`src/rtl/fifo_pkg.sv`:
```
// Shared definitions for the FIFO read adapter: default data width, output-buffer
// occupancy states and the transfer-counter width.
package fifo_pkg;

  localparam int unsigned DATA_WIDTH_DEF = 8;
  localparam int unsigned XFER_CNT_W     = 16;

  // The encoding of each state is also its occupancy (0, 1 or 2 buffered words).
  typedef enum logic [1:0] {
    S_EMPTY = 2'd0,
    S_ONE   = 2'd1,
    S_TWO   = 2'd2
  } occ_state_e;

  // Number of buffered words held in a given state.
  function automatic logic [1:0] occ_of(occ_state_e s);
    logic [1:0] occ;
    case (s)
      S_ONE:   occ = 2'd1;
      S_TWO:   occ = 2'd2;
      default: occ = 2'd0;
    endcase
    return occ;
  endfunction

endpackage

```
`src/rtl/fifo_rd_skid.sv`:
```
// Two-entry output buffer for the FIFO read adapter. Words are written in arrival order
// and read from the head; the occupancy FSM in the parent guarantees no overflow or
// underflow, so the buffer only tracks a write and a read slot.
module fifo_rd_skid
  import fifo_pkg::*;
#(
  parameter int unsigned DATA_WIDTH = DATA_WIDTH_DEF
) (
  input  logic                  clk,
  input  logic                  rst,
  input  logic                  wr_en_i,
  input  logic [DATA_WIDTH-1:0] wr_data_i,
  input  logic                  rd_en_i,
  output logic [DATA_WIDTH-1:0] rd_data_o
);

  logic [DATA_WIDTH-1:0] mem_q [2];
  logic                  wr_ptr_q;
  logic                  rd_ptr_q;

  // Slot pointers; each toggles on its own strobe. With both slots full a write and a
  // read hit the same slot, which retires the head and appends the new word at once.
  always_ff @(posedge clk) begin
    if (rst) begin
      wr_ptr_q <= 1'b0;
      rd_ptr_q <= 1'b0;
    end else begin
      if (wr_en_i) wr_ptr_q <= ~wr_ptr_q;
      if (rd_en_i) rd_ptr_q <= ~rd_ptr_q;
    end
  end

  // Data storage; contents are don't-care after reset, so no reset here.
  always_ff @(posedge clk) begin
    if (wr_en_i) mem_q[wr_ptr_q] <= wr_data_i;
  end

  assign rd_data_o = mem_q[rd_ptr_q];

endmodule

```
`src/rtl/fifo_rd_adapter.sv`:
```
// Converts a FIFO read port with one cycle of read latency into a valid/ready stream.
// Reads are issued only when the word is guaranteed a slot in the 2-entry output
// buffer, so a word returned by the FIFO is always captured.
// Optional feature: define FIFO_RD_STATS_EN to add the xfer_count port, a wrapping
// count of accepted output words.
module fifo_rd_adapter
  import fifo_pkg::*;
#(
  parameter int unsigned DATA_WIDTH = DATA_WIDTH_DEF
) (
  input  logic                  clk,
  input  logic                  rst,
  input  logic                  empty,
  output logic                  r_en,
  input  logic [DATA_WIDTH-1:0] data_out,
  output logic                  m_valid,
  input  logic                  m_ready,
  output logic [DATA_WIDTH-1:0] m_data
`ifdef FIFO_RD_STATS_EN
  ,
  output logic [XFER_CNT_W-1:0] xfer_count
`endif
);

  occ_state_e state_q, state_d;
  logic       inflight_q;
  logic       capture;
  logic       pop;
  logic [2:0] load;

  assign capture = inflight_q;
  assign m_valid = (state_q != S_EMPTY) && !rst;
  assign pop     = m_valid && m_ready;

  // Words owned by the adapter (buffered plus in flight); a read is allowed only when
  // that count, less the word leaving this cycle, leaves room in the buffer.
  assign load = {1'b0, occ_of(state_q)} + {2'b00, inflight_q};
  assign r_en = !empty && !rst && (load < (3'd2 + {2'b00, pop}));

  // Occupancy next state: occ + capture - pop.
  always_comb begin
    state_d = state_q;
    case (state_q)
      S_EMPTY: begin
        if (capture) state_d = S_ONE;
      end
      S_ONE: begin
        if (capture && !pop)      state_d = S_TWO;
        else if (!capture && pop) state_d = S_EMPTY;
      end
      S_TWO: begin
        if (!capture && pop) state_d = S_ONE;
      end
      default: state_d = S_EMPTY;
    endcase
  end

  // Occupancy and in-flight tracking; reset drops any read still in flight.
  always_ff @(posedge clk) begin
    if (rst) begin
      state_q    <= S_EMPTY;
      inflight_q <= 1'b0;
    end else begin
      state_q    <= state_d;
      inflight_q <= r_en;
    end
  end

  fifo_rd_skid #(
    .DATA_WIDTH (DATA_WIDTH)
  ) u_skid (
    .clk       (clk),
    .rst       (rst),
    .wr_en_i   (capture),
    .wr_data_i (data_out),
    .rd_en_i   (pop),
    .rd_data_o (m_data)
  );

`ifdef FIFO_RD_STATS_EN
  logic [XFER_CNT_W-1:0] xfer_q;

  // Accepted-word counter, wraps naturally at its width.
  always_ff @(posedge clk) begin
    if (rst)      xfer_q <= '0;
    else if (pop) xfer_q <= xfer_q + XFER_CNT_W'(1);
  end

  assign xfer_count = xfer_q;
`endif

  // A capture into a full buffer without a pop would overwrite the oldest word.
  a_no_overflow : assert property (@(posedge clk) disable iff (rst)
    !(state_q == S_TWO && capture && !pop));

endmodule
```
`config.mk`:
```
export PLATFORM = ihp-sg13g2
export DESIGN_NAME = fifo_rd_adapter
export DESIGN_NICKNAME = d
export VERILOG_FILES = /design/src/rtl/fifo_pkg.sv /design/src/rtl/fifo_rd_skid.sv /design/src/rtl/fifo_rd_adapter.sv
export SDC_FILE = /design/constraint.sdc
export NUM_CORES = 1
export LEC_CHECK = 0
export BUFFER_PORTS_ARGS = -buffer_cell sg13g2_buf_2
export CAP_MARGIN = 25
export CORE_AREA = 24 24 87 90
export CTS_BUF_LIST = sg13g2_buf_8
export DETAILED_ROUTE_END_ITERATION = 6
export DIE_AREA = 0 0 111 114
export MAX_ROUTING_LAYER = Metal4
export PLACE_DENSITY = 0.78
export SLEW_MARGIN = 20
export SYNTH_ARGS = -nofsm -noshare
export SYNTH_HDL_FRONTEND = slang
export SYNTH_HIERARCHICAL = 1
export SYNTH_SLANG_ARGS = --single-unit
```
`constraint.sdc`:
```
create_clock -name clk -period 0.8 [get_ports clk]
set_input_delay 0.24 -clock clk [delete_from_list [all_inputs] [get_ports clk]]
set_output_delay 0.24 -clock clk [all_outputs]
set_load 0.03 [all_outputs]
```
==> results.tsv, run 1 <==
stage	metric	value	unit
route	first-pass iteration count of the detailed router	4	
route	number of remaining DRC errors	0	
worst_setup_path	crit path DAT	0.74	ns
logic_synthesis	Yosys top cell area share	0.5952	
global_route	first-pass GRT wire length	4.651	mm
die	die area	12650	um^2
route	Metal4 routed WL	7	um
logic_synthesis	biggest area consumer among synthesized cells	dfrbpq_1	
logic_synthesis	Synth top cells by count	mux2_1, dfrbpq_1, nor2_1, and2_1, nor2b_2	
worst_setup_path	max incr delay on CP	0.19	ns
clock_network	# clock sinks	22	
worst_setup_path	R2R setup slack	-0.03	ns
layout	antenna diode count	0	
route	Avg Vias per Cell	4.667	
worst_setup_path	CP required	0.56	ns
job	# Max-Cap Violations	0	
worst_setup_path	type of origin of the critical path	flip-flop	
layout	fin nets	149	
die	IO Pins	22	
power	power per cell area	1241	nW/um^2
logic_synthesis	Avg Inst Size Synth	23.83	um^2
route	Antenna Nets Post-Route	0	
timing	RSZ-0062 raised after global routing	yes	
global_route	Total Routing Usage GR	0.04928	
logic_synthesis	Syn Std Cell Area	1811	um^2
timing	worst rel slew slack	0.9545	
logic_synthesis	post-synthesis sequential element count	22	
timing	pins over their fanout limit	0	
place	Detailed Place HPWL	2.244	mm
worst_setup_path	CP Cell Sequence	nor2b_2 -> a22oi_1 -> and2_2 -> buf_8	
power	Total Power	3.107	mW
layout	P&R area growth vs syn	38.28	%
timing	clock skew	0.001160	ns
logic_synthesis	count leader, synth	mux2_1	
clock_network	CTS tree	built	
global_route	largest net degree at the start of global routing	9	
place	GPL Wtd Cong	0.6290	
worst_setup_path	Crit. Startpoint	state_q[0]	
power	LEAKAGE	98.33	nW
layout	final std cells w/o fill	138	
timing	Slew Limit Fails	0	
die	Core ar.	3803	um^2
die	Initial Utilization	0.4761	
logic_synthesis	Synth warnings	4	
clock_network	H-Tree Depth	2	
timing	Worst-Margin Slew	0.1141	ns
worst_setup_path	FF-to-FF Start	capture	
worst_setup_path	critical path endpoint category	primary output	
power	Clock power frac	0.240	
die	# rows	16	
die	tap cells	0	
logic_synthesis	unique cell type count in the Yosys netlist	16	
die	die width	111	um
global_route	initial antenna violation count	0	
route	via count	644	
power	P_int	2.548	mW
clock_network	CTS max path bufs	2	
place	dpl cells	127	
route	Detailed Route Iter0 Violations	40	
timing	worst hold slack	0.2963	ns
layout	share of layout cells above drive strength 1	0.2899	
power	Max VDD drop	0.003662	V
clock_network	clock slew at reported path FFs	0.03	ns
worst_setup_path	R2R cell count	5	
global_route	number of global-route vias before repair	726	
die	Die H	114	um
clock_network	CTS buffer count	5	
clock_network	worst skew pair latency	0.14	ns
timing	Final Setup Violations	18	
route	WL Metal3	1.205	mm
run_status	run status	finished, violations left	
power	Flop pwr share	0.595	
clock_network	CTS root buffer	buf_8	
timing	final setup margin	-0.1759	ns
logic_synthesis	synth top area cells	dfrbpq_1, mux2_1, nor2_1	
layout	fillers	193	
logic_synthesis	Primary FF master, synth	dfrbpq_1	
power	switching share of power	0.1799	
timing	Fmax	1.025	GHz
route	final wirelength	2.859	mm
power	P_sw	0.5590	mW
hold_path	Hold WC Path Type	in -> reg	
route	routed wire length per instance	20.72	um
route	Metal2 WL	1.646	mm
worst_setup_path	CP max FO	3	
logic_synthesis	Cells after Synth	76	
logic_synthesis	sequential share of the synthesized area	0.5952	
timing	Final Hold Violating Endpoints	0	
place	Port Buffers	21	
timing	Final min period	0.9759	ns
worst_setup_path	CP endpoint	r_en	
worst_setup_path	worst setup path class	reg -> out	
layout	fin util	0.6584	
power	combinational power share	0.166	
worst_setup_path	worst reg2reg path endpoint	u_skid/mem_q[0][3]	
run_status	failing checks	negative setup slack	
timing	Tcrit/Tclk final	1.220	
worst_setup_path	Worst path slowest cell	dfrbpq_2	
global_route	grt total ovfl	0	
registers in the layout (all words and copies together) (netlist names), named ones only:
name and count:
capture 1, u_skid/wr_ptr_q 1, u_skid/rd_ptr_q 1, u_skid/mem_q 16
state_q 2
worst max-delay path, delay by kind of cell (launching register included):
family | cells | cell delay (ns)
AO/OA/AOI/OAI | 1 | 0.10
buffers and inverters | 1 | 0.08
flip-flops | 1 | 0.19
AND/OR/NAND/NOR | 2 | 0.23
logic make-up after synthesis:
logic type | count (synthesis) | synth area share
compound gates | 4 | 0.02401
buf+inv | 2 | 0.01804
simple gates | 20 | 0.09820
other cells | 2 | 0.008016
xor+xnor | 2 | 0.01603
mux | 24 | 0.2405
flops | 22 | 0.5952
metal layers:
| layer | track usage | vias to the layer above | share of wire |
|---|---|---|---|
| Metal1 | - | 381 | - |
| Metal2 | 0.09140 | 261 | 0.58 |
| Metal4 | 0 | 0 | 0.0024 |
| Metal3 | 0.05456 | 2 | 0.42 |
| Metal5 | - | - | 0 |
stage by stage:
step / setup slack [ns] / instance area [um^2] / setup TNS (ns)
after floorplan: 0.0002837 / 1963 / 0
after global placement: -0.1218 / 2243 / -0.1238
after detailed placement: -0.1593 / 2243 / -0.2119
after CTS: -0.1906 / 2453 / -1.311
after global routing: -0.2466 / 2504 / -2.389
final: -0.1759 / 2504 / -1.369
power groups by stage:
stage | Combinational, mW | Clock, mW | Sequential, mW
finish | 0.515 | 0.745 | 1.85
global route | 0.554 | 0.812 | 1.87
CTS | 0.514 | 0.763 | 1.85
detailed placement | 0.460 | 0 | 1.86
global placement | 0.451 | 0 | 1.85
floorplan | 0.325 | 0 | 1.84
cells in the final DEF, fill, tap and decap left out:
cell      instances
a21o_1            1
a21oi_1           1
a22oi_1           2
and2_1            2
and2_2            1
buf_1            10
buf_2            11
buf_4            10
buf_8            10
dfrbpq_1         19
dfrbpq_2          3
inv_1             3
mux2_1           24
nand2_1           1
nand2_2           1
nand2b_1          2
nor2_1            7
nor2_2            1
nor2b_1           2
nor2b_2           3
tiehi            22
xnor2_1           2
how the worst min path moves through the flow:
stage                               to               start  depth (start not counted)
finish              u_skid/mem_q[0][5]         data_out[5]                          2
global placement    u_skid/mem_q[0][3]  u_skid/mem_q[0][3]                          1
detailed placement  u_skid/mem_q[0][5]  u_skid/mem_q[0][5]                          1
global route        u_skid/mem_q[0][7]         data_out[7]                          2
floorplan                   state_q[0]                 rst                          1
CTS                 u_skid/mem_q[0][5]         data_out[5]                          2
cell type report:
type,instances,area [um^2],share of cell area
multi-input combinational,50,691.3,0.2761
timing repair buffer,36,435.5,0.1739
sequential,22,1083,0.4326
clock inverter,3,16.33,0.006522
clock buffer,5,117.9,0.04710
tie,22,159.7,0.06377
repair_timing:
item,CTS,global route
cloned,0,0
hold buffers,0,0
pin swaps,2,0
resized for setup,14,2
setup buffers,0,3
endpoints found under the setup margin,17,28
Note: power is estimated with default switching activity, not from simulation.
==> inputs of run 2 (changes only) <==
Settings changed: SETUP_SLACK_MARGIN set to 0.1.
==> results.tsv, run 2 (same netlist as run 1, synthesis figures left out) <==
stage	metric	value	unit
power	power per cell area	1236	nW/um^2
power	P_int	2.639	mW
timing	Fmax	1.012	GHz
layout	antenna diode count	0	
die	# rows	16	
layout	fillers	176	
route	routed wire length per instance	22.08	um
run_status	failing checks	negative setup slack	
power	LEAKAGE	97.30	nW
place	worst slack, placed	-0.1482	ns
die	Initial Utilization	0.4761	
global_route	largest net degree at the start of global routing	9	
route	WL Metal3	1.294	mm
layout	most common cell after layout, fill and taps aside	tiehi	
run_status	run status	finished, violations left	
clock_network	H-Tree Depth	2	
power	Flop pwr share	0.574	
layout	design area	2609	um^2
hold_path	Hold WC Path Type	in -> reg	
route	final wirelength	3.091	mm
clock_network	CTS max path bufs	2	
timing	Worst-Margin Slew	0.1188	ns
timing	Final TNS setup	-1.583	ns
clock_network	CTS buffer count	5	
timing	Final Hold Violating Endpoints	0	
global_route	Total Routing Usage GR	0.05319	
clock_network	CTS tree	built	
layout	Reg with most FFs	u_skid/mem_q	
die	Core ar.	3803	um^2
job	# Max-Cap Violations	0	
place	dpl cells	130	
power	Total Power	3.224	mW
layout	Multi-input gate area	713.1	um^2
timing	Tcrit/Tclk final	1.235	
clock_network	CTS root buffer	buf_8	
layout	number of flip-flops in the largest register	16	
worst_setup_path	crit path DAT	0.75	ns
power	switching share of power	0.1813	
route	Detailed Route Iter0 Violations	30	
global_route	first-pass GRT wire length	5.032	mm
timing	RSZ-0062 raised after global routing	yes	
layout	Largest regs	u_skid/mem_q x16, state_q x2	
route	first-pass iteration count of the detailed router	4	
route	Metal4 routed WL	22	um
worst_setup_path	critical path endpoint category	primary output	
layout	most frequent cells in the layout	tiehi, buf_8, dfrbpq_1, mux2_1	
timing	pins over their fanout limit	0	
layout	fin nets	151	
die	Die H	114	um
layout	P&R area growth vs syn	44.09	%
timing	Slew Limit Fails	0	
timing	worst hold slack	0.3011	ns
power	combinational power share	0.195	
power	Max VDD drop	0.009117	V
worst_setup_path	CP max FO	3	
route	Avg Vias per Cell	4.879	
power	P_sw	0.5846	mW
layout	FF+latch area	1085	um^2
clock_network	worst skew pair latency	0.14	ns
place	GPL Wtd Cong	0.6159	
die	die area	12650	um^2
timing	clock skew	0.002218	ns
route	via count	683	
timing	Final Setup Violations	20	
clock_network	# clock sinks	22	
die	tap cells	0	
worst_setup_path	worst setup path class	reg -> out	
place	area post-placement	2299	um^2
global_route	grt total ovfl	0	
route	Antenna Nets Post-Route	0	
global_route	initial antenna violation count	0	
worst_setup_path	CP required	0.56	ns
timing	final setup margin	-0.1884	ns
timing	worst rel slew slack	0.9526	
route	number of remaining DRC errors	0	
die	die width	111	um
layout	final std cells w/o fill	140	
place	Detailed Place HPWL	2.397	mm
route	uppermost layer routed	Metal4	
route	Metal2 WL	1.774	mm
layout	fin util	0.6861	
timing	Final min period	0.9884	ns
clock_network	clock slew at reported path FFs	0.03	ns
power	Clock power frac	0.231	
worst_setup_path	type of origin of the critical path	flip-flop	
layout	share of layout cells above drive strength 1	0.3643	
die	IO Pins	22	
place	Port Buffers	21	
global_route	number of global-route vias before repair	776	
## run 2: changes by cell type in the layout (fill, tap and decap cells not counted)
cell	before	now
mux2_1	24	16
nor2_1	7	5
buf_1	10	12
buf_2	11	12
dfrbpq_2	3	4
buf_8	10	18
nor2_2	1	3
buf_4	10	1
mux2_2	0	8
dfrbpq_1	19	18
## run 2: worst paths after layout
kind,from,end,slack (ns),depth (start not counted)
max,state_q[1],r_en,-0.19,4
max reg2reg,state_q[1],flip-flop,-0.03,7
min reg2reg,u_skid/mem_q[0][0],u_skid/mem_q[0][0],0.32,1
min,data_out[2],u_skid/mem_q[0][2],0.30,2
## run 2: power groups by stage
stage	Sequential, mW	Combinational, mW	Clock [mW]
after floorplan	1.84	0.346	0
after global placement	1.85	0.476	0
after detailed placement	1.86	0.486	0
after CTS	1.85	0.620	0.758
after global routing	1.87	0.675	0.807
final	1.85	0.629	0.744
## run 2: timing repair
| item | 4_1_cts | 5_1_grt |
|---|---|---|
| gates resized for setup | 21 | 3 |
| hold buffers | 0 | 0 |
| setup buffers | 1 | 1 |
| pin swaps | 3 | 1 |
| endpoints found under the setup margin | 28 | 31 |
## run 2: per-layer routing
metal / track usage / vias to the layer above
Metal1: - / 388
Metal2: 0.09680 / 293
Metal3: 0.06024 / 2
Metal4: 0 / 0
Metal5: - / -
## run 2: critical path, stage by stage, from the launching register on
cell and delay, ns:
dfrbpq_2 0.19, nor2b_2 0.09, a22oi_1 0.11, and2_2 0.14
buf_8 0.08
## run 2: area by class of cell
cell class	instances	area share
clock buffers	5	0.04520
clock inverters	3	0.006259
multi-input cells	50	0.2733
flip-flops and latches	22	0.4159
tie cells	22	0.06120
repair buffers	38	0.1982
==> inputs of run 3 (changes only) <==
Clock period 0.8 ns to 1 ns, I/O delays scaled along.
==> results.tsv, run 3 (same netlist as run 1, synthesis figures left out) <==
stage	metric	value	unit
run_status	run status	finished, violations left	
run_status	failing checks	negative setup slack	
clock_network	# hold bufs at CTS	0	
layout	final std cells w/o fill	146	
worst_setup_path	type of origin of the critical path	flip-flop	
timing	Final Hold Violating Endpoints	0	
layout	FF+latch area	1085	um^2
global_route	initial antenna violation count	0	
die	Initial Utilization	0.4761	
clock_network	# clock sinks	22	
clock_network	CTS max path bufs	2	
place	Port Buffers	21	
layout	P&R area growth vs syn	41.48	%
worst_setup_path	R2R cell count	10	
timing	worst rel slew slack	0.9207	
worst_setup_path	worst reg2reg path endpoint	capture	
layout	Reg with most FFs	u_skid/mem_q	
worst_setup_path	CP required	1.03	ns
timing	Slew Limit Fails	0	
worst_setup_path	worst setup path class	reg -> reg	
layout	antenna diode count	0	
worst_setup_path	crit path DAT	1.12	ns
place	area post-placement	2194	um^2
layout	number of flip-flops in the largest register	16	
timing	final setup margin	-0.09071	ns
layout	most frequent cells in the layout	mux2_1, tiehi, buf_2, dfrbpq_1, buf_1	
timing	Fmax	0.9168	GHz
die	Core ar.	3803	um^2
route	routed wire length per instance	22.94	um
power	Max VDD drop	0.005524	V
die	tap cells	0	
route	final wirelength	3.349	mm
layout	Largest regs	u_skid/mem_q x16, state_q x2	
power	LEAKAGE	93.64	nW
route	Avg Vias per Cell	5.000	
timing	pins over their fanout limit	0	
timing	Worst-Margin Slew	0.1988	ns
clock_network	CTS tree	built	
die	# rows	16	
global_route	Total Routing Usage GR	0.05319	
timing	RSZ-0062 raised after global routing	yes	
die	die width	111	um
clock_network	worst skew pair latency	0.14	ns
layout	design area	2562	um^2
timing	clock skew	0.0009103	ns
die	IO Pins	22	
place	dpl cells	124	
place	worst slack, placed	-0.05207	ns
route	number of remaining DRC errors	0	
hold_path	Hold Path Depth	1	
clock_network	H-Tree Depth	2	
clock_network	clock slew at reported path FFs	0.03	ns
hold_path	Hold Crit Endpoint	u_skid/mem_q[1][1]	
timing	Final Setup Violations	4	
layout	share of layout cells above drive strength 1	0.3493	
worst_setup_path	FF-to-FF Start	state_q[1]	
timing	Final min period	1.091	ns
worst_setup_path	CP max FO	3	
clock_network	CTS root buffer	buf_8	
global_route	number of global-route vias before repair	750	
worst_setup_path	critical path endpoint category	flip-flop	
worst_setup_path	R2R setup slack	-0.09	ns
route	via count	730	
hold_path	Hold WC Path Type	reg -> reg	
hold_path	launch point of the worst hold path	u_skid/mem_q[1][1]	
global_route	largest net degree at the start of global routing	9	
worst_setup_path	Crit. Startpoint	state_q[1]	
global_route	first-pass GRT wire length	5.004	mm
timing	Final TNS setup	-0.2668	ns
die	die area	12650	um^2
timing	Tcrit/Tclk final	1.091	
clock_network	CTS buffer count	5	
global_route	grt total ovfl	0	
place	Detailed Place HPWL	2.206	mm
route	Antenna Nets Post-Route	0	
layout	fillers	197	
power	power per cell area	972.8	nW/um^2
place	GPL Wtd Cong	0.6361	
layout	Multi-input gate area	698.5	um^2
layout	fin nets	158	
route	first-pass iteration count of the detailed router	4	
die	Die H	114	um
route	Detailed Route Iter0 Violations	50	
layout	most common cell after layout, fill and taps aside	mux2_1	
job	# Max-Cap Violations	0	
## run 3: cell types whose count changed in the layout (fill, tap and decap cells not counted)
cell and delta:
buf_2 +10, buf_8 -9, mux2_1 +8, mux2_2 -8, buf_4 +7, buf_1 -1
inv_1 -1
## run 3: worst max path at each step
stage	slack, ns	cells past startpoint	to
after floorplan	0.08	3	r_en
after global placement	-0.05	5	r_en
after detailed placement	-0.05	5	r_en
after CTS	-0.04	4	r_en
after global routing	-0.14	10	capture
final	-0.09	10	capture
## run 3: area by class of cell
class | instances | share of cell area
clock buffers | 5 | 0.04603
repair buffers | 45 | 0.1912
tie cells | 22 | 0.06232
flip-flops and latches | 22 | 0.4235
multi-input cells | 50 | 0.2727
clock inverters | 2 | 0.004249
## run 3: repair_timing
| item | 4_1_cts | 5_1_grt |
|---|---|---|
| setup buffers | 11 | 4 |
| endpoints found under the setup margin | 16 | 20 |
| pin swaps | 3 | 6 |
| gates resized for setup | 20 | 7 |
| gates cloned | 0 | 0 |
## run 3: worst max-delay path: stages, from the launching register on
cell and delay [ns]:
dfrbpq_2 0.19, nor2b_2 0.11, a22oi_1 0.08, buf_1 0.08, buf_2 0.08, buf_2 0.08, buf_2 0.07, buf_2 0.07
buf_1 0.06, buf_2 0.08, and2_1 0.06
## run 3: layer usage
layer   routed length (um)  part of all wire  global-route usage
Metal2                1903              0.57              0.1061
Metal5                   0                 0                   -
Metal4                  86             0.026                   0
Metal3                1359              0.41             0.05342
## run 3: power breakdown
group	internal [mW]	total, mW	switching [mW]
Clock	0.374	0.592	0.217
Combinational	0.245	0.420	0.175
Sequential	1.42	1.48	0.0612
Total	2.04	2.49	0.454
## run 3: metrics by stage
step           total power [mW]  utilization  hold slack, ns
3_5_place_dp              1.849       0.5768          0.3096
6_report                  2.492       0.6737          0.3164
4_1_cts                   2.504       0.6617          0.3201
3_3_place_gp              1.836       0.5768          0.3083
5_1_grt                   2.595       0.6737          0.3280
2_1_floorplan             1.728            -          0.2986
